**src/rtl/ifu_pkg.sv**
```systemverilog
// rtl/ifu_pkg.sv - shared types and constants for the instruction fetch unit
package ifu_pkg;

    typedef enum logic {FETCH, HOLD} ifu_state_t;

    localparam int          BYTES_PER_WORD = 4;
    localparam logic [31:0] RESET_PC       = 32'h0;

    typedef struct packed {
        logic [31:0] instr;
        logic [31:0] pc;
    } ifu_entry_t;

endpackage

```
**src/rtl/instr_fetch_unit_if.sv**
```systemverilog
// rtl/instr_fetch_unit_if.sv - memory, redirect and instruction handshake bundle
interface instr_fetch_unit_if #(
    parameter int IMEM_AW = 7
);
    logic [IMEM_AW-1:0] imem_addr;
    logic [7:0]         imem_rdata;
    logic               redirect;
    logic [31:0]        redirect_pc;
    logic               instr_valid;
    logic               instr_ready;
    logic [31:0]        instr;
    logic [31:0]        instr_pc;
    logic [31:0]        instr_pc4;

    modport master (
        output imem_addr, instr_valid, instr, instr_pc, instr_pc4,
        input  imem_rdata, redirect, redirect_pc, instr_ready
    );

    modport slave (
        input  imem_addr, instr_valid, instr, instr_pc, instr_pc4,
        output imem_rdata, redirect, redirect_pc, instr_ready
    );
endinterface

```
**src/rtl/ifu_queue.sv**
```systemverilog
// rtl/ifu_queue.sv - prefetch FIFO of {instr, pc} with flush and push-on-full-with-pop
module ifu_queue
    import ifu_pkg::*;
#(
    parameter int QDEPTH = 2
) (
    input  logic       clk,
    input  logic       rst,
    input  logic       flush,
    input  logic       push,
    input  ifu_entry_t push_data,
    input  logic       pop,
    output logic       full,
    output logic       empty,
    output ifu_entry_t head
);
    localparam int PW = $clog2(QDEPTH);

    logic [PW:0] wr_ptr, rd_ptr;
    ifu_entry_t  mem [QDEPTH];
    logic        do_pop, do_push;

    assign empty   = (wr_ptr == rd_ptr);
    assign full    = (wr_ptr[PW-1:0] == rd_ptr[PW-1:0]) && (wr_ptr[PW] != rd_ptr[PW]);
    assign do_pop  = pop & ~empty;
    // A pop frees the slot in the same cycle, so a full queue can still accept
    assign do_push = push & (~full | do_pop);
    assign head    = empty ? '0 : mem[rd_ptr[PW-1:0]];

    always_ff @(posedge clk or posedge rst) begin
        if (rst) begin
            wr_ptr <= '0;
            rd_ptr <= '0;
        end else if (flush) begin
            wr_ptr <= '0;
            rd_ptr <= '0;
        end else begin
            if (do_push) wr_ptr <= wr_ptr + (PW+1)'(1);
            if (do_pop)  rd_ptr <= rd_ptr + (PW+1)'(1);
        end
    end

    always_ff @(posedge clk) begin
        if (do_push && !flush) mem[wr_ptr[PW-1:0]] <= push_data;
    end
endmodule

```
**src/rtl/instr_fetch_unit.sv**
```systemverilog
// rtl/instr_fetch_unit.sv - byte-serial big-endian instruction fetch with prefetch queue
module instr_fetch_unit
    import ifu_pkg::*;
#(
    parameter int IMEM_AW = 7,
    parameter int QDEPTH  = 2
) (
    input  logic                clk,
    input  logic                rst,
    instr_fetch_unit_if.master  bus
);
    localparam logic [1:0] LAST_BYTE = 2'(BYTES_PER_WORD - 1);

    ifu_state_t  state, state_nxt;
    logic [31:0] fetch_pc;
    logic [1:0]  byte_cnt;
    logic [31:0] asm_word;
    logic [4:0]  lane_lsb;
    logic        q_full, q_empty, pop, push, slot_free;
    ifu_entry_t  push_entry, head;

    assign bus.imem_addr   = fetch_pc[IMEM_AW-1:0] + IMEM_AW'(byte_cnt);
    assign bus.instr_valid = ~q_empty;
    assign bus.instr       = head.instr;
    assign bus.instr_pc    = head.pc;
    assign bus.instr_pc4   = q_empty ? '0 : head.pc + 32'(BYTES_PER_WORD);

    assign pop       = bus.instr_valid & bus.instr_ready;
    assign slot_free = ~q_full | pop;
    // Byte at PC lands in bits 31:24
    assign lane_lsb  = {LAST_BYTE - byte_cnt, 3'b000};

    always_comb begin
        state_nxt        = state;
        push             = 1'b0;
        push_entry       = '0;
        push_entry.instr = asm_word;
        push_entry.pc    = fetch_pc;
        case (state)
            FETCH: begin
                if (byte_cnt == LAST_BYTE) begin
                    push_entry.instr = {asm_word[31:8], bus.imem_rdata};
                    if (slot_free) push = 1'b1;
                    else           state_nxt = HOLD;
                end
            end
            HOLD: begin
                if (slot_free) begin
                    push      = 1'b1;
                    state_nxt = FETCH;
                end
            end
            default: state_nxt = FETCH;
        endcase
        if (bus.redirect) begin
            push      = 1'b0;
            state_nxt = FETCH;
        end
    end

    always_ff @(posedge clk or posedge rst) begin
        if (rst) begin
            state    <= FETCH;
            fetch_pc <= RESET_PC;
            byte_cnt <= '0;
            asm_word <= '0;
        end else begin
            state <= state_nxt;
            if (bus.redirect) begin
                fetch_pc <= bus.redirect_pc & ~32'h3;
                byte_cnt <= '0;
                asm_word <= '0;
            end else begin
                // The last capture leaves the full word in asm_word for HOLD
                if (state == FETCH) asm_word[lane_lsb +: 8] <= bus.imem_rdata;
                if (push) begin
                    fetch_pc <= fetch_pc + 32'(BYTES_PER_WORD);
                    byte_cnt <= '0;
                end else if (state == FETCH && byte_cnt != LAST_BYTE) begin
                    byte_cnt <= byte_cnt + 2'd1;
                end
            end
        end
    end

    ifu_queue #(.QDEPTH(QDEPTH)) u_queue (
        .clk       (clk),
        .rst       (rst),
        .flush     (bus.redirect),
        .push      (push),
        .push_data (push_entry),
        .pop       (pop),
        .full      (q_full),
        .empty     (q_empty),
        .head      (head)
    );
endmodule

```
**src/flat_wrapper.sv**
```systemverilog
// flat-port wrapper written by rule: the top's interface ports become plain ports
module instr_fetch_unit_flat import ifu_pkg::*;
#(
    parameter int IMEM_AW = 7,
    parameter int QDEPTH  = 2
)
  (clk, rst, bus_imem_addr, bus_instr_valid, bus_instr, bus_instr_pc, bus_instr_pc4, bus_imem_rdata, bus_redirect, bus_redirect_pc, bus_instr_ready);
  instr_fetch_unit_if #(.IMEM_AW(IMEM_AW)) bus_i ();
  input  logic clk;
  input  logic rst;
  output wire logic [$bits(bus_i.imem_addr)-1:0] bus_imem_addr;
  output wire logic [$bits(bus_i.instr_valid)-1:0] bus_instr_valid;
  output wire logic [$bits(bus_i.instr)-1:0] bus_instr;
  output wire logic [$bits(bus_i.instr_pc)-1:0] bus_instr_pc;
  output wire logic [$bits(bus_i.instr_pc4)-1:0] bus_instr_pc4;
  input wire logic [$bits(bus_i.imem_rdata)-1:0] bus_imem_rdata;
  input wire logic [$bits(bus_i.redirect)-1:0] bus_redirect;
  input wire logic [$bits(bus_i.redirect_pc)-1:0] bus_redirect_pc;
  input wire logic [$bits(bus_i.instr_ready)-1:0] bus_instr_ready;
  assign bus_imem_addr = bus_i.imem_addr;
  assign bus_instr_valid = bus_i.instr_valid;
  assign bus_instr = bus_i.instr;
  assign bus_instr_pc = bus_i.instr_pc;
  assign bus_instr_pc4 = bus_i.instr_pc4;
  assign bus_i.imem_rdata = bus_imem_rdata;
  assign bus_i.redirect = bus_redirect;
  assign bus_i.redirect_pc = bus_redirect_pc;
  assign bus_i.instr_ready = bus_instr_ready;
  instr_fetch_unit #(.IMEM_AW(IMEM_AW), .QDEPTH(QDEPTH)) u_core (.clk(clk), .rst(rst), .bus(bus_i));
endmodule
```
**config.mk**
```make
export PLATFORM = asap7
export DESIGN_NAME = instr_fetch_unit_flat
export DESIGN_NICKNAME = d
export VERILOG_FILES = /design/src/rtl/ifu_pkg.sv /design/src/rtl/instr_fetch_unit_if.sv /design/src/rtl/ifu_queue.sv /design/src/rtl/instr_fetch_unit.sv /design/src/flat_wrapper.sv
export SDC_FILE = /design/constraint.sdc
export NUM_CORES = 1
export LEC_CHECK = 0
export BUFFER_PORTS_ARGS = -buffer_cell BUFx2_ASAP7_75t_R
export CORE_UTILIZATION = 64
export CORNER = WC
export CTS_CLUSTER_SIZE = 24
export DETAILED_ROUTE_END_ITERATION = 12
export PLACE_DENSITY = 0.88
export SYNTH_ARGS = -nofsm -noshare
export SYNTH_HDL_FRONTEND = slang
export SYNTH_SLANG_ARGS = --single-unit
export TNS_END_PERCENT = 5
```
**constraint.sdc**
```tcl
# times in ps, capacitances in fF
create_clock -name clk -period 1350 [get_ports clk]
set_input_delay 337.5 -clock clk [delete_from_list [all_inputs] [get_ports clk]]
set_output_delay 337.5 -clock clk [all_outputs]
set_load 3 [all_outputs]
```
# Word level (Yosys, flattened, before mapping)
# Memory sizes are Yosys's and may differ from the RTL's.
# Index checks and enable logic that the tools add are counted.
word_totals:
  ramBits: 128
  in_bits: 44
  word_cells: 65
  latch_bits: 0
  regBits: 71
  rom_bits: 0
  memories: 1
mem_list:
  columns: ["memory", "words", "width", "read_ports", "rd_ports_with_merged_regs", "write_ports", "line_no", "source"]
  rows:
  - ["u_core.u_queue.mem", 2, 64, 1, 0, 1, "ifu_queue.sv:20", "ifu_entry_t mem [QDEPTH];"]
classes:
  eq_ne: 6
  magnitude_cmp: 0
  shifts: 2
  multipliers: 0
  add_sub_neg: 8
  n_reduce_logical: 8
  div: 0
  n_mux: 26
  bitwise_logic: 8
op_table:
  columns: ["op", "count"]
  rows:
  - ["2-to-1 mux 32 bit", 5]
  - ["adder 32 x 3 -> 32 bit, second input constant", 2]
  - ["2-to-1 mux 64 bit", 1]
  - ["bitwise mux 32 bit", 1]
  - ["variable shift 8 x 7 -> 32 bit, first input constant", 1]
  - ["indexed part select 8 x 7 -> 32 bit", 1]
  - ["2-to-1 mux 8 bit", 2]
  - ["2-to-1 mux 2 bit", 7]
  - ["2-to-1 mux 1 bit", 8]
  - ["adder 7 x 2 -> 7 bit", 1]
  - ["negation 5 -> 7 bit", 1]
  - ["adder 2 x 1 -> 2 bit, second input constant", 3]
  - ["nonzero test 2 bit", 3]
  - ["!= test 2 bit, second input constant", 2]
  - ["case mux 1 bit (2 select lines)", 2]
  - ["AND 1 bit", 3]
  - ["logical AND 1 bit", 3]
  - ["inverter 1 bit", 3]
  - ["nonzero test 3 bit", 1]
  - ["== test 2 bit", 1]
  - ["== test 2 bit, second input constant", 1]
  - ["bitwise OR 1 bit", 2]
  - ["subtractor 2 bit, first input constant", 1]
  - ["== test 1 bit", 1]
  - ["other kinds (2)", 2]

# Logic depth before layout (Yosys ltp)
# Gate-level depths: netlist (run 1).
logic_depth:
  depth_word: 12
  mapped_depth: 9

# Modules after synthesis
# A second synthesis (run 1) with hierarchy kept.
hier_totals:
  hier_cells: 1270
  area_unflattened_um2: 162.567
modules_own_cells:
  columns: ["module", "area_each_um2", "seq_area_each_um2", "instances", "cells_per_inst"]
  rows:
  - ["ifu_queue", 95.601, 38.841, 1, 738]
  - ["instr_fetch_unit", 66.966, 24.640, 1, 532]

# Least setup slack after synthesis (run 1)
# Ideal clock, no wire load.
synth_path:
  kind: "register to output"
  start: "register u_core.u_queue.rd_ptr[0]"
  end: "output bus_instr_pc4[20]"
  path_slack_ps: 478.1
  t_arrival_ps: 534.4
  stages_incl_launch_ff: 8
  t_required_ps: 1012.5
  path_cell_list: "DFFASRHQNx1 BUFx2 OR2x2 AO21x1 AO22x1 OR5x1 OR5x1 AO21x1"
synth_via:
  elab_chain_len: 4
  word_cells_on_any_way: 5
synth_rtl:
  columns: ["item", "line_no", "source"]
  rows:
  - ["start: declaration", "ifu_queue.sv:19", "logic [PW:0] wr_ptr, rd_ptr;"]
  - ["start signal: assignment", "ifu_queue.sv:39", "if (do_pop) rd_ptr <= rd_ptr + (PW+1)'(1);"]
  - ["memory read (2 x 64 bit) / == test 2 bit (equally long branches)", null, null]
  - ["2-to-1 mux 64 bit", "ifu_queue.sv:28", "assign head = empty ? '0 : mem[rd_ptr[PW-1:0]];"]
  - ["adder 32 x 3 -> 32 bit", "instr_fetch_unit.sv:26", "assign bus.instr_pc4 = q_empty ? '0 : head.pc + 32'(BYTES_PER_WORD);"]
  - ["2-to-1 mux 32 bit *", "instr_fetch_unit.sv:26", null]
  - ["end: declaration", "flat_wrapper.sv:15", "output wire logic [$bits(bus_i.instr_pc4)-1:0] bus_instr_pc4;"]
# Every way passes the cells marked *; elsewhere a longest branch is shown, timed or not.

# Worst setup path after layout (run 1)
layout_path:
  start: "register u_core.u_queue.rd_ptr[1]"
  end: "output bus_instr_pc4[8]"
layout_via:
  elab_chain_len: 4
layout_rtl:
  columns: ["item", "line_no", "source"]
  rows:
  - ["== test 2 bit *", "ifu_queue.sv:23", "assign empty = (wr_ptr == rd_ptr);"]
  - ["2-to-1 mux 64 bit", "ifu_queue.sv:28", null]
  - ["adder 32 x 3 -> 32 bit", "instr_fetch_unit.sv:26", null]
  - ["2-to-1 mux 32 bit *", "instr_fetch_unit.sv:26", null]
# Marks and branches as above.

==> flow_summary.ini, run 1 <==
[flow_run]
drv_cap = 0

[routing]
vias = 11050
finalWirelength_um = 3160
viasPerCell = 7.83
drc = 0
drt-initial-drc-count = 229
antenna_left = 0
wl_per_cell_um = 2.24
first_pass_iters = 4

[yosys]
async_flop_share = 0.358
syn-cell-area_sq_um = 154
synth-seq-area-share = 0.406
avgSynthCellArea_sq_um = 0.129
yosysWarnings = 1
synth_flop_cell = DFFHQNx1
synth_seq_cells = 193
netlist_instances = 1189
ys_types = 38

[clock_network]
cts_root_buf = BUFx4
tritoncts = done
cts_setup_buffers = 0
clockBufferDepth = 2
clk_latency_ps = 130
cts_resized = 0
ctsHoldBuffers = 0
clkSinkCount = 193
cts_buffers = 17
htreeDepth = 4
cts.clk_slew.worst_paths_ps = 29

[floorplanning]
io_pins = 148
dieWidth_um = 17.5
core_sq_um = 238
dieArea_sq_um = 306
start_util = 0.646
rows = 57
die_h_um = 17.5

[placement]
dpl-instance-area_sq_um = 161
pre_cts_slack_ps = 241
post-dp-hpwl_um = 2210
place_congestion = 0.579
io_buffers = 141
post-place-cells = 1379

[critical_path]
end_kind = output port
slowest_delay_ps = 137
r2r_cells = 7
path_buf_inv = 3
crit_chain = XNOR2x1, AND2x2, INVx2, BUFx2, OA211x2, AO21x1, OA21x2, BUFx2
cp_data_required_time_ps = 1013
critical_path_cell_count = 8
crit_type = reg -> out
start_kind = flip-flop
reg2reg_from = u_core.u_queue.wr_ptr[0]
cp_common_cell = BUFx2
worstPathArrival_ps = 916
worst-path-max-fanout = 33
timing.critical_path.from = u_core.u_queue.rd_ptr[1]
crit_path_top_delay_cell = AND2x2
cp_top_family = buffers and inverters

[finish]
seqCellArea_sq_um = 62.3
fillCellCount = 1186
drive_above_1_share = 0.325
syn_to_final_growth_pct = 9.01
final_cell_mix = 147 x BUFx2, 124 x DFFHQNx1, 119 x NAND2x1, 100 x AO21x1, 87 x INVx1
nNetsFinal = 1328
final_area_sq_um = 167
multi_input_area_sq_um = 76.3
final_cells = 1411
layout_commonest_cell = BUFx2
diodes = 0

[sta]
layout_min_cycle_time_ps = 1253
setup_violations = 0
clock.fmax_ghz = 0.798
rsz0062_at_grt = no
finClkSkew_ps = 11.0
tightest_slew_ps = 259
final_hold_viol_count = 0
timing.final.ws_setup_ps = 96.8
tns_ps = 0
finalCritPeriodShare = 0.928
slew-limit-headroom = 0.191
drv_slew = 0

[min_path]
hold_class = reg -> reg
hold_start = u_core.u_queue.mem[0][21]
whs_path_depth = 1

[global_route]
grt_overflow_total = 0
grt_pass1_wl_um = 4920
gr-usage-all-layers = 0.124
grt_pass1_vias = 9822
grt_max_degree = 107

[power]
max-vdd-ir-drop_v = 0.00118
power_leakage_nw = 1910
p_total_w = 0.000463
p_per_area_mw_per_mm2 = 2760

[status]
status = finished, final reports clean
[per-layer routing]
| metal | routed length (um) | vias up | GRT usage |
|---|---|---|---|
| M4 | 481 | 86 | 0.0371 |
| M3 | 1480 | 846 | 0.237 |
| M6 | 0 | 0 | 0 |
| M1 | - | 4146 | - |
| M2 | 1130 | 5972 | 0.312 |
| M5 | 62 | 0 | 0.0217 |
| M7 | 0 | - | 0 |
[cell usage after synthesis (16+ instances only)]
cell | count | share of area
AND2x2 | 47 | 0.027
DFFASRHQNx1 | 69 | 0.17
BUFx2 | 142 | 0.067
AND3x1 | 73 | 0.042
DFFHQNx1 | 124 | 0.24
AOI21x1 | 65 | 0.049
AO32x1 | 18 | 0.014
OA21x2 | 77 | 0.051
OR3x1 | 33 | 0.019
NOR2x1 | 42 | 0.024
NAND2x1 | 119 | 0.068
INVx1 | 89 | 0.025
OA211x2 | 61 | 0.046
OR4x1 | 16 | 0.011
OR2x2 | 18 | 0.010
AO21x1 | 100 | 0.057
[worst register-to-register path, stage by stage (launching register included)]
cell	delay, ps
DFFASRHQNx1	122
XNOR2x2	77
AND3x1	64
NOR3x1	39
BUFx5	104
NAND2x1	74
BUFx3	129
OA21x2	86
[cell type report]
type | instances | area share
multi-input combinational | 754 | 0.456
tap | 114 | 0.0198
clock inverter | 13 | 0.0174
tie | 73 | 0.0191
timing repair buffer | 152 | 0.0669
clock buffer | 19 | 0.0239
inverter | 93 | 0.0251
sequential | 193 | 0.372
[cells by family (layout without fill, tap and decap cells)]
group,Yosys count,after routing,share of synthesized area
and+or+nand+nor,381,381,0.228
AOI/OAI and AO/OA,351,351,0.246
buffers and inverters,240,277,0.0971
DFF,193,193,0.406
xor gates and xnor gates,22,22,0.0231
other,2,73,0.000569
[report_power, final]
group	switching (W)	internal (W)	total [W]
logic	0.0000779	0.0000753	0.000154
registers	0.0000247	0.000172	0.000198
clock network	0.0000555	0.0000553	0.000111
total	0.000158	0.000303	0.000463
[sequential cells by signal, summed over array words and instances (netlist names)]
name,flops
u_core.fetch_pc,30
u_core.state,1
u_core.u_queue.wr_ptr,2
u_core.asm_word,32
u_core.u_queue.mem,124
u_core.byte_cnt,2
u_core.u_queue.rd_ptr,2
[final timing paths]
check                                            end  slack, ps
min in group asynchronous        u_core.fetch_pc[29]        247
max in group asynchronous   u_core.u_queue.wr_ptr[0]        890
hold reg to reg            u_core.u_queue.mem[0][21]         78
hold / removal             u_core.u_queue.mem[0][21]         78
setup reg to reg           u_core.u_queue.mem[0][33]        632
setup / recovery                    bus_instr_pc4[8]         97
[metrics by stage]
step,util,hold slack (ps)
finish,0.705,77.6
global route,0.705,79.6
detailed placement,0.676,77.4
floorplan,-,73.9
global placement,0.676,76.2
CTS,0.705,77.4
Note: power is estimated with default switching activity, not from simulation.
==> run 2: changes to the inputs <==
==> constraint.sdc (replaced) <==
# times in ps, capacitances in fF
create_clock -name clk -period 1350 [get_ports clk]
set_input_delay 270 -clock clk [delete_from_list [all_inputs] [get_ports clk]]
set_output_delay 270 -clock clk [all_outputs]
set_load 3 [all_outputs]
==> flow_summary.ini, run 2 (synthesis results as in run 1) <==
[clock_network]
ctsHoldBuffers = 0
cts_resized = 0
cts_root_buf = BUFx4
clk_latency_ps = 128
cts_setup_buffers = 0
tritoncts = done
cts_buffers = 17
htreeDepth = 4
clockBufferDepth = 2
cts.clk_slew.worst_paths_ps = 28
clkSinkCount = 193

[critical_path]
worstPathArrival_ps = 907
start_kind = flip-flop
cp_common_cell = BUFx2
path_buf_inv = 3
slowest_delay_ps = 134
crit_chain = XNOR2x1, AND2x2, INVx2, BUFx2, OA211x2, AO21x1, OA21x2, BUFx2
crit_type = reg -> out
end_kind = output port
critical_path_cell_count = 8
cp_top_family = buffers and inverters
r2r_cells = 7
crit_path_top_delay_cell = AND2x2
worst-path-max-fanout = 36
cp_data_required_time_ps = 1080

[sta]
rsz0062_at_grt = no
clock.fmax_ghz = 0.850
tns_ps = 0
final_hold_viol_count = 0
layout_min_cycle_time_ps = 1177
drv_slew = 0
setup_violations = 0
tightest_slew_ps = 271
finalCritPeriodShare = 0.872
finClkSkew_ps = 9.04
timing.final.ws_setup_ps = 173
slew-limit-headroom = 0.153

[status]
status = finished, final reports clean

[floorplanning]
dieArea_sq_um = 306
io_pins = 148
start_util = 0.646
dieWidth_um = 17.5
rows = 57
die_h_um = 17.5
core_sq_um = 238

[finish]
fillCellCount = 1148
layout_commonest_cell = BUFx2
final_cell_mix = 149 x BUFx2, 124 x DFFHQNx1, 119 x NAND2x1, 100 x AO21x1, 87 x INVx1
nNetsFinal = 1329
utilization = 0.705
syn_to_final_growth_pct = 9.12
largest_reg_flops = 124
seqCellArea_sq_um = 62.3
multi_input_area_sq_um = 76.3
drive_above_1_share = 0.325
diodes = 0

[routing]
antenna_left = 0
vias = 11085
first_pass_iters = 4
wl_per_cell_um = 2.22
finalWirelength_um = 3130
drt-initial-drc-count = 311
viasPerCell = 7.85
drc = 0

[global_route]
grt_overflow_total = 0
grt_pass1_wl_um = 4890
grt_max_degree = 107
gr-usage-all-layers = 0.123
grt_pass1_vias = 9820

[power]
p_total_w = 0.000468
p_per_area_mw_per_mm2 = 2790
max-vdd-ir-drop_v = 0.00124
power_leakage_nw = 1920

[min_path]
whs_path_depth = 1
hold_class = reg -> reg

[placement]
post-dp-hpwl_um = 2160
pre_cts_slack_ps = 318
io_buffers = 141
place_congestion = 0.581

[flow_run]
drv_cap = 0
==> run 2: final timing paths <==
check	start	to	slack, ps
hold / removal	u_core.u_queue.mem[1][63]	u_core.u_queue.mem[1][63]	77
setup / recovery	u_core.u_queue.rd_ptr[1]	bus_instr_pc4[8]	173
setup reg to reg	u_core.u_queue.wr_ptr[0]	u_core.u_queue.mem[0][3]	642
hold reg to reg	u_core.u_queue.mem[1][63]	u_core.u_queue.mem[1][63]	77
min in group asynchronous	rst	u_core.fetch_pc[29]	187
max in group asynchronous	rst	u_core.asm_word[9]	953
==> run 2: layer usage <==
metal	up-vias	GRT usage	wire, um	part of all wire
M1	4148	-	-	-
M2	5979	0.309	1110	0.36
M3	857	0.230	1430	0.46
M4	97	0.0384	510	0.16
M5	4	0.0256	72	0.023
M6	0	0	4	0.0013
M7	-	0	0	0
==> run 2: power breakdown <==
group          switching, W  internal (W)  total [W]
Clock             0.0000533     0.0000631   0.000116
Combinational     0.0000778     0.0000753   0.000154
Sequential        0.0000245      0.000172   0.000197
==> run 2: per-stage QoR <==
stage | cells | cell area, sq um | hold WS, ps
global route | 1412 | 168 | 79.6
detailed placement | 1380 | 161 | 77.9
floorplan | 1260 | 157 | 73.9
finish | 1412 | 168 | 77.4
CTS | 1412 | 168 | 77.9
global placement | 1380 | 161 | 76.0
==> run 2: final cells by class <==
| cell class | count | area share |
|---|---|---|
| inverter | 93 | 0.0250 |
| tap | 114 | 0.0198 |
| tie | 73 | 0.0190 |
| clock buffer | 20 | 0.0279 |
| clock inverter | 12 | 0.0137 |
| multi-input combinational | 754 | 0.455 |
| sequential | 193 | 0.372 |
| timing repair buffer | 153 | 0.0676 |
==> run 3: changes to the inputs <==
--- a/config.mk
+++ b/config.mk
@@ -6,11 +6,10 @@
 export NUM_CORES = 1
 export LEC_CHECK = 0
 export BUFFER_PORTS_ARGS = -buffer_cell BUFx2_ASAP7_75t_R
-export CORE_UTILIZATION = 64
+export CORE_UTILIZATION = 29
 export CORNER = WC
 export CTS_CLUSTER_SIZE = 24
 export DETAILED_ROUTE_END_ITERATION = 12
-export PLACE_DENSITY = 0.88
 export SYNTH_ARGS = -nofsm -noshare
 export SYNTH_HDL_FRONTEND = slang
 export SYNTH_SLANG_ARGS = --single-unit
==> flow_summary.ini, run 3 (synthesis results as in run 1) <==
[critical_path]
crit_type = reg -> out
reg2reg_from = u_core.u_queue.wr_ptr[0]
worst-path-max-fanout = 34
timing.critical_path.from = u_core.u_queue.rd_ptr[1]
crit_path_top_delay_cell = AND2x2
cp_common_cell = BUFx2
worstPathArrival_ps = 908
start_kind = flip-flop
slowest_delay_ps = 140
end_kind = output port
r2r_cells = 7
cp_data_required_time_ps = 1080
crit_chain = XNOR2x1, AND2x2, INVx2, BUFx2, OA211x2, AO21x1, OA21x2, BUFx2

[clock_network]
cts_setup_buffers = 0
tritoncts = done
cts_resized = 0
clkSinkCount = 193
htreeDepth = 4
clk_latency_ps = 116
cts_buffers = 17
ctsHoldBuffers = 0
cts_root_buf = BUFx8
cts.clk_slew.worst_paths_ps = 21
clockBufferDepth = 2

[finish]
diodes = 0
nNetsFinal = 1329
fillCellCount = 2464
final_cells = 1466
syn_to_final_growth_pct = 10.8
layout_commonest_cell = BUFx2
largest_reg_flops = 124
final_area_sq_um = 170
drive_above_1_share = 0.325
final_cell_mix = 151 x BUFx2, 124 x DFFHQNx1, 119 x NAND2x1, 100 x AO21x1, 87 x INVx1

[floorplanning]
start_util = 0.295
io_pins = 148
dieWidth_um = 25.0
rows = 84
dieArea_sq_um = 626
core_sq_um = 521
die_h_um = 25.0

[global_route]
grt_pass1_vias = 9609
grt_overflow_total = 0
grt_max_degree = 108
gr-usage-all-layers = 0.0706
grt_pass1_wl_um = 5470

[sta]
setup_violations = 0
drv_slew = 0
final_hold_viol_count = 0
rsz0062_at_grt = no
layout_min_cycle_time_ps = 1178
finClkSkew_ps = 9.75
tightest_slew_ps = 274
finalCritPeriodShare = 0.873
clock.fmax_ghz = 0.849
slew-limit-headroom = 0.143
tns_ps = 0

[routing]
drc = 0
dr_wl_m3_um = 1570
drt-initial-drc-count = 237
drt-m2-wl_um = 1650
vias = 10864
antenna_left = 0
first_pass_iters = 4
m4_wirelength_um = 348
finalWirelength_um = 3670
wl_per_cell_um = 2.51
viasPerCell = 7.41

[placement]
post-place-cells = 1434
dpl-instance-area_sq_um = 162
place_congestion = 0.549
io_buffers = 141
post-dp-hpwl_um = 2640

[power]
max-vdd-ir-drop_v = 0.000950
power_leakage_nw = 1960
p_per_area_mw_per_mm2 = 2880
p_total_w = 0.000491

[min_path]
hold_start = u_core.u_queue.mem[0][21]
whs_path_depth = 1
hold_class = reg -> reg

[flow_run]
drv_cap = 0

[status]
status = finished, final reports clean
run 3: layer usage:
metal | vias to the layer above | GRT usage | part of all wire
M1 | 4149 | - | -
M7 | - | 0 | 0
M3 | 539 | 0.123 | 0.43
M2 | 6082 | 0.179 | 0.45
M5 | 0 | 0.0188 | 0.028
M6 | 0 | 0 | 0
M4 | 94 | 0.0273 | 0.095
run 3: per-stage QoR:
step,hold slack (ps),worst slack [ps],util
floorplan,73.9,546,-
global placement,76.3,297,0.312
detailed placement,76.7,290,0.312
CTS,76.8,163,0.327
global route,80.6,129,0.327
finish,75.7,172,0.327
run 3: worst max-delay path: cells and delay by family, from the launching register on:
kind,cells,cell delay (ps)
xor gates and xnor gates,1,95
and+or+nand+nor,1,140
AOI/OAI and AO/OA,3,164
DFF,1,120
buffers and inverters,3,264
run 3: final cells by class:
type	instances	area, sq um	area share
clock buffer	22	6.24	0.0367
inverter	93	4.20	0.0247
tie	73	3.19	0.0188
sequential	193	62.3	0.366
clock inverter	10	1.71	0.0100
timing repair buffer	153	11.3	0.0666
multi-input combinational	754	76.3	0.448
tap	168	4.90	0.0288
run 3: path summary, 6_finish.rpt:
kind	endpoint	slack, ps
setup reg to reg	u_core.u_queue.mem[1][38]	505
setup / recovery	bus_instr_pc4[8]	172
max in group asynchronous	u_core.asm_word[8]	940
hold reg to reg	u_core.u_queue.mem[0][21]	76
min in group asynchronous	u_core.fetch_pc[22]	211
hold / removal	u_core.u_queue.mem[0][21]	76
run 3: power by group:
group          leakage, nW  internal [W]  switching [W]  total [W]
sequential             549      0.000173      0.0000240   0.000197
combinational         1250     0.0000753      0.0000791   0.000156
clock                  154     0.0000810      0.0000568   0.000138
total                 1960      0.000329       0.000160   0.000491
